### config.mk
export PLATFORM = asap7
export DESIGN_NAME = movavg_inv
export DESIGN_NICKNAME = d
export VERILOG_FILES = /design/src/rtl/movavg_inv.sv
export SDC_FILE = /design/constraint.sdc
export NUM_CORES = 1
export LEC_CHECK = 0
export ABC_AREA = 1
export BUFFER_PORTS_ARGS = -buffer_cell BUFx2_ASAP7_75t_R
export CAP_MARGIN = 20
export CORE_UTILIZATION = 60
export CORNER = TC
export CTS_CLUSTER_SIZE = 10
export DETAILED_ROUTE_END_ITERATION = 10
export PLACE_DENSITY = 0.81
export SYNTH_ARGS = -nofsm -noshare
export SYNTH_HDL_FRONTEND = slang
export SYNTH_SLANG_ARGS = --single-unit
### constraint.sdc
# times in ps, capacitances in fF
create_clock -name clk -period 1650 [get_ports clk]
set_input_delay 247.5 -clock clk [delete_from_list [all_inputs] [get_ports clk]]
set_output_delay 247.5 -clock clk [all_outputs]
set_load 3 [all_outputs]
### src/rtl/movavg_inv.sv
// Inverse of a 4-tap moving-sum filter: recovers x[n] from y[n] = x[n]+x[n-1]+x[n-2]+x[n-3].
// Single-entry output register with valid/ready handshake on both sides.
module movavg_inv #(
    parameter int WL = 64
) (
    input  logic          clk,
    input  logic          reset,
    input  logic          clr,
    input  logic [WL-1:0] din,
    input  logic          din_valid,
    output logic          din_ready,
    output logic [WL-1:0] dout,
    output logic          dout_valid,
    input  logic          dout_ready,
    output logic [15:0]   sample_cnt
);

    typedef enum logic {
        EMPTY = 1'b0,
        FULL  = 1'b1
    } state_t;

    state_t        state_q, state_d;
    logic [WL-1:0] dout_q, dout_d;
    logic [WL-1:0] yprev_q, yprev_d;
    logic [WL-1:0] xh1_q, xh1_d;
    logic [WL-1:0] xh2_q, xh2_d;
    logic [WL-1:0] xh3_q, xh3_d;
    logic [WL-1:0] xh4_q, xh4_d;
    logic [15:0]   cnt_q, cnt_d;

    logic          accept;
    logic          out_xfer;
    logic [WL-1:0] x_n;

    assign dout_valid = (state_q == FULL);
    assign din_ready  = !clr && (!dout_valid || dout_ready);
    assign accept     = din_valid && din_ready;
    assign out_xfer   = dout_valid && dout_ready;
    assign dout       = dout_q;
    assign sample_cnt = cnt_q;

    // y[n] - y[n-1] = x[n] - x[n-4]; all terms wrap modulo 2^WL.
    assign x_n = din - yprev_q + xh4_q;

    // NOTE: every next-state signal is given its hold value before any branch,
    // so no path leaves a variable unassigned and no latch is inferred.
    always_comb begin
        state_d = state_q;
        dout_d  = dout_q;
        yprev_d = yprev_q;
        xh1_d   = xh1_q;
        xh2_d   = xh2_q;
        xh3_d   = xh3_q;
        xh4_d   = xh4_q;
        cnt_d   = cnt_q;

        if (clr) begin
            state_d = EMPTY;
            yprev_d = '0;
            xh1_d   = '0;
            xh2_d   = '0;
            xh3_d   = '0;
            xh4_d   = '0;
            cnt_d   = '0;
        end else begin
            if (out_xfer) begin
                cnt_d = cnt_q + 16'd1;
            end

            unique case (state_q)
                EMPTY: begin
                    if (accept) state_d = FULL;
                end
                FULL: begin
                    if (out_xfer && !accept) state_d = EMPTY;
                end
                default: state_d = EMPTY;
            endcase

            // Filter history advances only on an accepted sample.
            if (accept) begin
                dout_d  = x_n;
                yprev_d = din;
                xh1_d   = x_n;
                xh2_d   = xh1_q;
                xh3_d   = xh2_q;
                xh4_d   = xh3_q;
            end
        end
    end

    // NOTE: state registers use non-blocking assignments so every register
    // samples the pre-edge values regardless of statement order.
    always_ff @(posedge clk or posedge reset) begin
        if (reset) begin
            state_q <= EMPTY;
            dout_q  <= '0;
            yprev_q <= '0;
            xh1_q   <= '0;
            xh2_q   <= '0;
            xh3_q   <= '0;
            xh4_q   <= '0;
            cnt_q   <= '0;
        end else begin
            state_q <= state_d;
            dout_q  <= dout_d;
            yprev_q <= yprev_d;
            xh1_q   <= xh1_d;
            xh2_q   <= xh2_d;
            xh3_q   <= xh3_d;
            xh4_q   <= xh4_d;
            cnt_q   <= cnt_d;
        end
    end

endmodule

==> summary by stage, run 1 <==
Synth
The simple logic cell fraction of the synthesized area is 0.138. The main combinational cell family by area after synthesis is compound AO/OA/AOI/OAI gates. The most used flip-flop cell after synthesis is DFFASRHQNx1_ASAP7_75t_R. The synthesis warning total is 1. The number of storage elements in the synthesis netlist is 401. The complex-gate fraction of the synthesized area is 0.270.

The sequential share of the synthesized area is 0.438. DFFASRHQNx1_ASAP7_75t_R is the most common cell in the netlist. Of the total synthesized cell area, the portion taken by full adders, half adders and majority gates is 0.0371. The cell area after technology mapping is 347 um2. The area share of xor/xnor cells in the synthesized design is 0.0521.

DFFASRHQNx1_ASAP7_75t_R takes more of the synthesized area than any other cell. Averaged over all synthesized cells, the footprint is 0.150 um2. The post-synthesis async set-or-reset flop share is 1.00. The commonest cells after synthesis are 401 x DFFASRHQNx1_ASAP7_75t_R, 331 x INVx1_ASAP7_75t_R, 227 x OAI21x1_ASAP7_75t_R, 191 x OAI22x1_ASAP7_75t_R, 180 x AOI21x1_ASAP7_75t_R. After synthesis, the cell types taking the most area are DFFASRHQNx1_ASAP7_75t_R 44%, OAI22x1_ASAP7_75t_R 8.0%, OAI21x1_ASAP7_75t_R 7.6%. The proportion of netlist area held by the largest area contributor is 0.438. The post-synthesis cell count is 2304. Synthesis instantiated 30 different standard cells from the library.

Pwr
Power spread over the standard cell area amounts to 2280 nW/um2. The part of the power in combinational logic is 0.370. The design internal power is 539 uW.

The worst IR drop on VDD is 0.000897 V. The fraction of power consumed by sequential logic is 0.297. Of the total power, the clock network draws 0.334.

The switching fraction of total power is 0.396. The total power consumption of the routed design is between 800 and 900 uW. The switching power summed over all nets is 353 uW. The leakage power is 0.234 uW.

Min path
The type of the worst min-delay path is reg2reg. In this run the most critical hold path is launched from xh1_q[42]. Along the worst hold path, the cell count comes to 1.

Placed design
The number of I/O port buffers is 150. The congestion estimate from routability-driven global placement came to 0.625. The post-place instance area is 375 um2. Summed over all nets, the half-perimeter wirelength after detailed placement is 5240 um.

Setup path
The critical path launch point is clr. STA classifies the critical path endpoint as a flip-flop. The cell depth of the worst flop-to-flop path is 9. Data on the critical path arrives at its endpoint at 847 ps. Among all stages on the critical path, the largest delay is contributed by BUFx10_ASAP7_75t_R. The startpoint of the most critical register-to-register path is dout_valid. In this design, the critical path's most frequently occurring cell is NOR2x1_ASAP7_75t_R.

STA classifies the critical path startpoint as an input port. Along the worst path, the maximum fanout reaches 60. Walking the worst path, the cells encountered are BUFx2 > NOR2x1 > AND2x2 > BUFx3 > NOR2x1 > INVx4 > BUFx10 > BUFx24 > OAI22x1. Data on the critical path is required at its endpoint by 1714 ps. The startpoint-to-endpoint class of the critical path is in2reg. In this design, the stage delay of the slowest critical-path cell is between 70 and 80 ps.

Timing
The worst hold-check slack is 49.2 ps. The total count of max-transition violations in the final report was 22. The final period utilization is 0.475. The relative max-transition margin is -0.0188. Across the routed clock network, the largest skew measured is 12.1 ps. Setup violations remaining at the end of the flow were counted as 0. The post-route setup TNS is 0 ps. The actual slew at the worst max-slew pin is 326 ps.

The final number of hold-violating endpoints is 0. Counting I/O delays and the setup requirement, the final critical path takes 783 ps. The maximum clock rate is 1280 MHz.

Setup repair after global routing left no endpoint under its margin.

Clock tree
The later-pin clock latency in the skew report is roughly 100 ps. Gates resized during post-CTS repair numbered 0. After clock tree synthesis, the clock-pin slew on the worst setup and hold paths is 11 ps. The number of clock sinks seen by CTS is 401.

Buffers added to address setup during post-CTS repair amount to 0. The TritonCTS clock tree is done. The number of levels the H-tree was split into is 2. Buffers inserted during clock tree synthesis total 46. Counting along the longest clock path gives a buffer depth of 3. The root buffer cell is BUFx8_ASAP7_75t_R. The number of hold buffers added after CTS was 0.

GRT
Entering global routing, the biggest net connects ~100 pins. The via count of the first global-routing pass is 21400. The overall overflow remaining after global route is 0.

The global-route wire length before repair is 11100 um. The all-layer global routing usage is 0.125.

Route
Using the TritonRoute via totals, the vias-per-cell ratio works out to 7.61. The total length of routed wires is between 6000 and 7000 um. The routed layout has between 20000 and 25000 vias. Dividing the detail-routed wire length by the instance count gives 2.32 um. The first routing iteration left 540 violations. The remaining antenna violation count is 0. For this run, design rule violations remaining after detail routing come to 0. The first detailed-routing pass ran for 4 iterations.

Die
151 I/O pins were placed. The area of the die is roughly 680 um2. The floorplan step set the die height to ~26 um. The floorplan row count is slightly below 90.

In this run the standard cell core region covers 570 um2. The initial core utilization is 0.609. The die is between 20 and 30 um wide.

Finish
The footprint of the multi-input gates is ~170 um2. The final design area excluding fillers is 391 um2. Summing all flip-flop and latch instances after layout gives 152 um2. The number of nets at the end of the flow is slightly below 3000. 0 antenna diodes ended up in the layout. Of the cells placed in the final design, the portion with a size suffix greater than 1 is 0.168. The layout has 2729 filler cells. From synthesis to final layout, the design area changed by 12.9%.

Status
The flow ran to the end, but the final reports show violations. The final reports fail on slew limit.

Run
The number of maximum-capacitance violations is 0.
-- state kept, by name (all words and copies together), names as in the netlist --
signal	cells
xh3_q	64
dout_valid	1
xh2_q	64
xh1_q	64
yprev_q	64
sample_cnt	16
xh4_q	64
dout	64
-- worst max-delay path: cells and delay by family --
kind,cells,cell delay (ps)
simple gates,3,130
buf+inv,5,289
compound gates,1,32
-- stage by stage --
| stage | util | instances | setup WS [ps] |
|---|---|---|---|
| floorplan | - | 2704 | 286 |
| global placement | 0.659 | 2951 | 864 |
| detailed placement | 0.659 | 2951 | 862 |
| CTS | 0.685 | 3002 | 914 |
| global route | 0.687 | 3004 | 872 |
| finish | 0.687 | 3004 | 867 |
-- area by class of cell --
class,count,area share
inverter,348,0.0399
timing repair buffer,166,0.0347
tap,176,0.0131
tie,401,0.0448
sequential,401,0.388
multi-input combinational,1461,0.440
clock buffer,47,0.0360
clock inverter,4,0.00253
-- power by group through the flow --
| stage | combinational (uW) | clock (uW) | sequential, uW |
|---|---|---|---|
| after floorplan | 276 | 0 | 265 |
| after global placement | 325 | 0 | 267 |
| after detailed placement | 328 | 0 | 268 |
| after CTS | 329 | 299 | 264 |
| after global routing | 346 | 309 | 266 |
| final | 330 | 298 | 265 |
-- cell usage in the layout, fill, tap and decap left out, drive strengths merged, types with 58 or more instances in the layout --
cell       Yosys  final
FA            63     63
AND2          58     58
OAI22        191    191
AOI21        180    180
INV          348    350
TIEHI          1    401
DFFASRHQN    401    401
AO21          95     95
NOR2         193    193
NAND2        189    189
BUF           93    213
AO32          67     67
OAI21        227    227
XOR2          60     60
-- final timing paths --
path / to / slack, ps
max: xh3_q[29] / 867
min: xh2_q[42] / 49
max in group asynchronous: xh1_q[37] / 1189
max reg2reg: xh3_q[29] / 1028
min reg2reg: xh2_q[42] / 49
min in group asynchronous: sample_cnt[10] / 172
-- logic make-up (layout without fill, tap and decap cells) --
family,count (synthesis),in the layout
flops,401,401
fa+ha+maj,63,63
buf+inv,441,565
simple gates,504,504
other cells,1,401
compound gates,782,782
xor+xnor,112,112
-- routing by layer --
layer | global-route usage | up-vias | routed length [um] | share of wire
M7 | 0 | - | 0 | 0
M2 | 0.298 | 13000 | 2320 | 0.33
M6 | 0 | 0 | 0 | 0
M4 | 0.0256 | 172 | 824 | 0.12
M1 | - | 8152 | - | -
M3 | 0.266 | 1545 | 3650 | 0.52
M5 | 0.0226 | 0 | 168 | 0.024
No activity file was read; power rests on OpenSTA's default activity.
==> inputs of run 2 (changes only) <==
- ABC_AREA: 1 -> 0
- clock period: 1650 -> 750 ps (I/O delays scaled with it)
==> run 2 against run 1 <==
Compared with the run above: global-route usage grew 0.78 points; count of clock-buffer cells in the layout rose by 1; synthesized cell count increased by 1.6%; largest cell class unchanged; hold slack worse by 22 ps; the flow now finishes without violations; cell area shrank 0.27%; register-to-register slack got worse by 850 ps.
==> summary by stage, run 2 <==
Timing
The total count of max-transition violations in the final report is 0 (-100%). The relative max-transition margin is 0.0301 (+0.0490). The post-route setup TNS is 0 ps (unchanged). The final period utilization is 0.763.

The post-layout worst setup margin came to 178 ps (-689 ps). The time the final worst path needs with I/O delays and setup is between 500 and 600 ps. Setup repair after global routing left no endpoint under its margin.

The actual slew at the worst max-slew pin was 310 ps (-15.7 ps). The total setup violations reported at the end of the flow is 0 (unchanged). Timing would allow up to 1750 MHz.

The setup skew after layout was 11.3 ps (-0.771 ps). The final number of hold-violating endpoints was 0 (unchanged).

Synth
Ranked by instance count, the synthesized netlist is headed by 401 x DFFASRHQNx1_ASAP7_75t_R, 247 x INVx1_ASAP7_75t_R, 220 x OAI21x1_ASAP7_75t_R, 216 x OR3x1_ASAP7_75t_R, 208 x AO21x1_ASAP7_75t_R. The cell area after technology mapping came to 346 um2 (about the same). The largest total area in the synthesized netlist belongs to DFFASRHQNx1_ASAP7_75t_R.

The post-synthesis cell count is 2340 (+1.6%). In the synthesized netlist the dominant register cell turns out to be DFFASRHQNx1_ASAP7_75t_R. The synthesis warning total is 1 (unchanged).

The number of distinct standard cells referenced by the synthesized netlist was 39 (+30%). The post-synthesis async set-or-reset flop share came to 1.00 (unchanged). Ranked by total cell area, the synthesized netlist is headed by DFFASRHQNx1_ASAP7_75t_R 44%, OAI21x1_ASAP7_75t_R 7.4%, OR3x1_ASAP7_75t_R 5.5%. The proportion of netlist area held by the largest area contributor is 0.439 (about the same). Yosys instantiated no cell more often than DFFASRHQNx1_ASAP7_75t_R. The synthesized area per cell is 0.148 um2 (-1.6%). The sequential share of the synthesized area is 0.439 (about the same). The number of storage elements in the synthesis netlist is 401 (unchanged).

Finish
From synthesis to final layout, the design area changed by 12.6%. The footprint of the multi-input gates was 175 um2 (+1.5%). The fraction of layout instances using a drive strength above 1 is 0.247 (+0.0796). The library cells used most frequently in the layout, excluding fill and tap cells, are 401 x DFFASRHQNx1_ASAP7_75t_R, 401 x TIEHIx1_ASAP7_75t_R, 245 x INVx1_ASAP7_75t_R.

The antenna cell count is 0 (unchanged). The number of nets at the end of the flow is 2977 (+0.68%). The combined flip-flop and latch cell area is 152 um2 (unchanged). The total of fill cells in the finished design is 2777 (+1.8%).

Route
The number of design-rule violations left by the first detailed-router iteration is 764 (+41%). The first-pass iteration count of the detailed router was 5 (+1). The M2 wire length is 2420 um (+4.5%). The routed length on M3 is 3780 um (+3.6%). The post-detailed-route DRC marker count came to 0 (unchanged). The M4 wirelength from detailed routing is 1030 um (+24%). The total length of routed wires is 7490 um (+7.7%). The post-detailed-route via-to-cell ratio is 8.08 (+6.2%). The vias after detailed routing is 24400 (+6.9%). The remaining antenna violation count is 0 (unchanged). The wire length per cell after detailed routing came to 2.48 um (+7.0%).

GRT
The overall overflow remaining after global route is 0 (unchanged). The via count of the first global-routing pass is 22100 (+3.2%). The largest net degree at the start of global routing is 124 (+19%). The all-layer global routing usage came to 0.133 (+0.00780).

The global-route wire length before repair is 11800 um (+6.2%).

Setup path
The setup slack of the worst register-to-register path is 178 ps (-850 ps). The startpoint of the most critical register-to-register path is yprev_q[1]. The startpoint-to-endpoint class of the critical path is reg2reg. The cell depth of the worst flop-to-flop path is 13 (+4). The data required time at the worst endpoint is 835 ps (-879 ps). The arrival time of the worst setup path is 657 ps (-190 ps).

The worst setup path is launched from a flip-flop. STA classifies the critical path endpoint as a flip-flop. The largest fanout of any net on the critical path is 5 (-92%). In this run the critical register-to-register path is captured at xh1_q[56].

Clock tree
The later-pin clock latency in the skew report is 100 ps (about the same). The number of buffers added to fix hold violations after cts came to 0 (unchanged). The TritonCTS clock tree is done.

The total of cells resized after clock tree synthesis is 0 (unchanged). The number of clock sinks seen by CTS is 401 (unchanged). The clock-pin slew of the registers on the worst-case setup and hold paths is 12 ps (about the same). The deepest clock path buffer count is 3 (unchanged).

The number of levels the H-tree was split into is 2 (unchanged). The root buffer cell is BUFx8_ASAP7_75t_R. The TritonCTS buffer count is 46 (unchanged).

The count of buffers added by post-CTS timing repair for setup is 0 (unchanged).

Die
The floorplan row count is 88 (unchanged). The die boundary width is 26.0 um (about the same). The initial core utilization is 0.608 (about the same). The area of the die is 678 um2 (about the same). The y dimension of the die is 26.0 um (about the same).

The number of primary I/O pins is 151 (unchanged). The core outline area is 570 um2 (unchanged).

Placed design
The estimated wirelength of the detail-placed design is 5390 um (+2.8%). The final estimated routing congestion in global placement is 0.616 (-1.5%). The minimum setup slack after placement is 122 ps (-741 ps).

The number of I/O port buffers was 150 (unchanged).

Pwr
The worst IR drop on VDD is 0.00190 V (+110%). The leakage power is 0.262 uW (+12%). The power per standard cell area is 5060 nW/um2 (+120%).

Status
The flow ran to the end, and the final reports show no timing, DRC or antenna violations.

Min path
In this run the worst hold path is classified as in2async.

Run
The number of maximum-capacitance violations was 0 (unchanged).
[run 2: cell types whose count changed in the layout (fill, tap and decap cells not counted), moves of 35 or more]
cell / change
NAND2x1_ASAP7_75t_R: -119
OA211x2_ASAP7_75t_R: +50
AND2x2_ASAP7_75t_R: +113
AO21x1_ASAP7_75t_R: +112
AND3x1_ASAP7_75t_R: +101
NOR2x1_ASAP7_75t_R: -153
OR3x1_ASAP7_75t_R: +178
OAI22x1_ASAP7_75t_R: -171
AO32x1_ASAP7_75t_R: -54
INVx1_ASAP7_75t_R: -83
OA21x2_ASAP7_75t_R: +35
AOI21x1_ASAP7_75t_R: -123
[run 2: critical path, stage by stage, from the launching register on]
cell                     delay (ps)
DFFASRHQNx1_ASAP7_75t_R          54
INVx1_ASAP7_75t_R                18
FAx1_ASAP7_75t_R                104
INVx1_ASAP7_75t_R                32
FAx1_ASAP7_75t_R                 30
AO21x1_ASAP7_75t_R               30
AO221x1_ASAP7_75t_R              31
AND2x2_ASAP7_75t_R               25
AO221x1_ASAP7_75t_R              46
AO21x1_ASAP7_75t_R               40
AOI211x1_ASAP7_75t_R             40
OA21x2_ASAP7_75t_R               36
XNOR2x2_ASAP7_75t_R              36
OA211x2_ASAP7_75t_R              32
[run 2: where the power goes]
part | internal (uW) | switching [uW]
combinational | 316 | 402
sequential | 537 | 51.8
clock | 409 | 258
[run 2: layout make-up]
cell class                 count  area share
multi-input combinational   1573       0.449
clock buffer                  48      0.0370
inverter                     247      0.0280
tap                          176      0.0132
sequential                   401       0.390
clock inverter                 3     0.00276
timing repair buffer         175      0.0361
tie                          401      0.0449
[run 2: kinds of logic after synthesis]
group | synth area share
AOI/OAI and AO/OA | 0.227
xor gates and xnor gates | 0.0630
adders and majority gates | 0.0451
buffers and inverters | 0.0560
DFF | 0.439
other | 0.000126
and+or+nand+nor | 0.170
[run 2: routing by layer]
layer | track usage | vias to the layer above
M2 | 0.322 | 13700
M4 | 0.0277 | 219
M1 | - | 8512
M7 | 0 | -
M3 | 0.272 | 1997
M6 | 0 | 0
M5 | 0.0317 | 2
[run 2: worst max path at each step]
stage	startpoint	endpoint	slack, ps	cells after the start
after global placement	din[1]	xh1_q[56]	130	14
final	yprev_q[1]	xh1_q[56]	178	13
after floorplan	reset	dout[0]	87	1
after global routing	yprev_q[1]	xh1_q[56]	159	13
after CTS	yprev_q[1]	xh1_q[56]	180	13
after detailed placement	din[1]	xh1_q[48]	122	14
[run 2: through the flow]
stage / util / cells / instance area, um2 / hold WS (ps) / total power (uW)
after floorplan: - / 2740 / 364 / 53.9 / 1170
after global placement: 0.658 / 2973 / 375 / 54.5 / 1300
after detailed placement: 0.658 / 2973 / 375 / 55.1 / 1310
after CTS: 0.685 / 3024 / 390 / 30.2 / 1970
after global routing: 0.685 / 3024 / 390 / 26.6 / 2030
final: 0.685 / 3024 / 390 / 27.4 / 1970
==> inputs of run 3 (changes only) <==
- ABC_AREA: 0 -> 1
- CORE_UTILIZATION: 60 -> 56
- PLACE_DENSITY: 0.81 -> 0.79
- clock period: 750 -> 500 ps (I/O delays scaled with it)
==> run 3 against run 2 <==
Compared with the run above: worst setup slack got worse by 160 ps; non-clock buffer count increased by 47; hold slack got worse by 23 ps; sequential share of layout area decreased by 0.53 points; flip-flop and latch count unchanged; clock power increased by 46%; clock skew increased by 1.0 ps; core utilization decreased by 3.7 points; cell count increased by 1.3%; sequential power increased by 48%; die area increased by 6.7%.
==> summary by stage, run 3 (synthesis results as in run 1) <==
Clock tree
The later-pin clock latency in the skew report is 99 ps (about the same). Clock tree synthesis selected as its root buffer the cell BUFx8_ASAP7_75t_R. The TritonCTS clock tree is done. The TritonCTS buffer count is 46 (unchanged). The number of clock sinks seen by CTS is 401 (unchanged). The clock-pin slew of the registers on the worst-case setup and hold paths came to 11 ps (about the same). The deepest clock path buffer count is 3 (unchanged). The number of levels the H-tree was split into was 2 (unchanged). The total of cells resized after clock tree synthesis is 0 (unchanged).

Setup path
The signal on the critical path passes through FAx1 > XOR2x2 > NAND2x1 > NOR2x1 > NAND2x2 > NOR2x2 > NAND2x1 > AOI21x1 > NOR2x1 > OAI21x1 > OAI21x1. The data required time at the worst endpoint was 570 ps (-265 ps). The largest fanout of any net on the critical path is 4 (-1). The startpoint kind of the worst setup timing path is a flip-flop. The arrival time of the worst setup path was 555 ps (-102 ps). The maximum single-stage delay on the critical path came to 123 ps (+19 ps).

The capturing element type of the critical path is a flip-flop. The cell with the largest stage delay on the worst path is FAx1_ASAP7_75t_R. The startpoint-to-endpoint class of the critical path is reg2reg.

Route
The remaining antenna violation count is 0 (unchanged). The first-pass iteration count of the detailed router is 4 (-1). The post-detailed-route DRC marker count was 0 (unchanged).

The total length of routed wires came to 7490 um (about the same). The post-detailed-route via-to-cell ratio came to 7.66 (-5.1%). The vias after detailed routing is 23500 (-3.9%). The number of design-rule violations left by the first detailed-router iteration is 576 (-25%).

The wire length per cell after detailed routing is 2.44 um (-1.4%).

Finish
The combined flip-flop and latch cell area is 152 um2 (unchanged). The utilization of the core after routing is 0.648 (-0.0367). The fraction of layout instances using a drive strength above 1 is 0.183 (-0.0640). The total of fill cells in the finished design came to 2962 (+6.7%). The footprint of the multi-input gates came to 172 um2 (-1.5%).

The final design area excluding fillers is 396 um2 (+1.4%). The number of nets at the end of the flow is 3013 (+1.2%). From synthesis to final layout, the design area changed by 14.1%. In the layout the commonest cells are 401 x DFFASRHQNx1_ASAP7_75t_R, 401 x TIEHIx1_ASAP7_75t_R, 328 x INVx1_ASAP7_75t_R. The antenna cell count is 0 (unchanged).

Timing
The total setup violations reported at the end of the flow is 0 (unchanged). The final period utilization is 0.970 (+0.207). The final number of hold-violating endpoints is 0 (unchanged). The setup skew after layout is 12.3 ps (+1.00 ps). Setup repair after global routing left no endpoint under its margin. The worst hold-check slack is 4.41 ps (-22.9 ps).

The total count of max-transition violations in the final report is 0 (unchanged). The post-route setup TNS came to 0 ps (unchanged). The actual slew at the worst max-slew pin came to 237 ps (-73.4 ps). The maximum clock rate is 2060 MHz (+18%). The relative max-transition margin is 0.260 (+0.229).

The time the final worst path needs with I/O delays and setup is 485 ps (-87.5 ps).

Placed design
The number of I/O port buffers came to 150 (unchanged). The final estimated routing congestion in global placement was 0.612 (-0.67%). The post-place instance area is 378 um2 (+0.91%). The estimated wirelength of the detail-placed design is 5560 um (+3.3%).

Status
The flow ran to the end, and the final reports show no timing, DRC or antenna violations.

Die
The floorplan row count was 91 (+3.4%). The core outline area was 610 um2 (+7.1%). The y dimension of the die is 26.9 um (+3.3%). The initial core utilization came to 0.568 (-0.0401). The area of the die was 723 um2 (+6.7%). The number of primary I/O pins is 151 (unchanged). The die boundary width came to 26.9 um (+3.3%).

Pwr
The power per standard cell area is 7460 nW/um2 (+48%). The leakage power is 0.238 uW (-9.0%). The worst IR drop on VDD was 0.00339 V (+79%).

The total power consumption of the routed design is 2950 uW (+50%).

Min path
The type of the worst min-delay path is in2reg.

GRT
The all-layer global routing usage came to 0.124 (-0.00868). The global-route wire length before repair came to 11800 um (+0.17%). The largest net degree at the start of global routing is 102 (-18%). The overall overflow remaining after global route is 0 (unchanged). The via count of the first global-routing pass is 22000 (-0.16%).

Run
The number of maximum-capacitance violations is 0 (unchanged).
==> run 3: cell count changes in the layout (fill, tap and decap cells not counted), moves of 35 or more <==
cell / previous run / this run
OR3x1_ASAP7_75t_R: 216 / 38
OAI22x1_ASAP7_75t_R: 20 / 191
NOR2x1_ASAP7_75t_R: 17 / 170
AOI21x1_ASAP7_75t_R: 57 / 180
NAND2x1_ASAP7_75t_R: 43 / 162
AND2x2_ASAP7_75t_R: 165 / 52
AO21x1_ASAP7_75t_R: 207 / 95
AND3x1_ASAP7_75t_R: 118 / 17
INVx1_ASAP7_75t_R: 245 / 328
AO32x1_ASAP7_75t_R: 13 / 67
OA211x2_ASAP7_75t_R: 50 / 0
BUFx2_ASAP7_75t_R: 150 / 187
OA21x2_ASAP7_75t_R: 57 / 22
==> run 3: timing repair <==
item | in CTS | in global routing
setup buffers | 0 | 1
hold buffers | 20 | 16
setup endpoints to repair | 0 | 6
endpoints found under the hold margin | 20 | 26
==> run 3: routing by layer <==
metal  vias up  share of wire  GRT usage  routed length (um)
M1        8261              -          -                   -
M2       13400           0.33      0.286                2490
M3        1630           0.52      0.265                3920
M4         194           0.11     0.0291                 851
M5           0          0.030     0.0261                 221
M6           0              0          0                   0
M7           -              0          0                   0
==> run 3: worst max-delay path: cells and delay by family, from the launching register on <==
family                   cells  cell delay, ps
AO/OA/AOI/OAI                3              47
flip-flops                   1              71
adder cells (fa/ha/maj)      1             123
XOR/XNOR                     1              64
AND/OR/NAND/NOR              6             150
==> run 3: final timing paths <==
kind	start	endpoint	slack, ps	cells after the start
min in group asynchronous	reset	xh3_q[53]	11	3
min reg2reg	xh3_q[12]	xh4_q[12]	51	1
max	xh4_q[31]	xh1_q[60]	15	11
max reg2reg	xh4_q[31]	xh1_q[60]	15	11
min	din[38]	yprev_q[38]	4	2
max in group asynchronous	reset	xh4_q[35]	314	4
==> run 3: report_power, final <==
group	switching (uW)	internal (uW)	leakage [uW]
registers	80.7	792	0.0607
logic	714	393	0.155
clock network	377	596	0.0227
==> run 3: area by class of cell <==
type,instances,area share
Clock inverter,2,0.00177
Timing Repair Buffer,222,0.0453
Inverter,348,0.0397
Tap cell,182,0.0134
Sequential cell,401,0.384
Multi-Input combinational cell,1461,0.436
Clock buffer,47,0.0356
Tie cell,401,0.0443
==> run 3: through the flow <==
stage,setup WS [ps],instances
global route,2.24,3064
CTS,11.7,3047
detailed placement,-18.6,2978
finish,15.1,3064
floorplan,47.2,2704
global placement,-7.68,2978
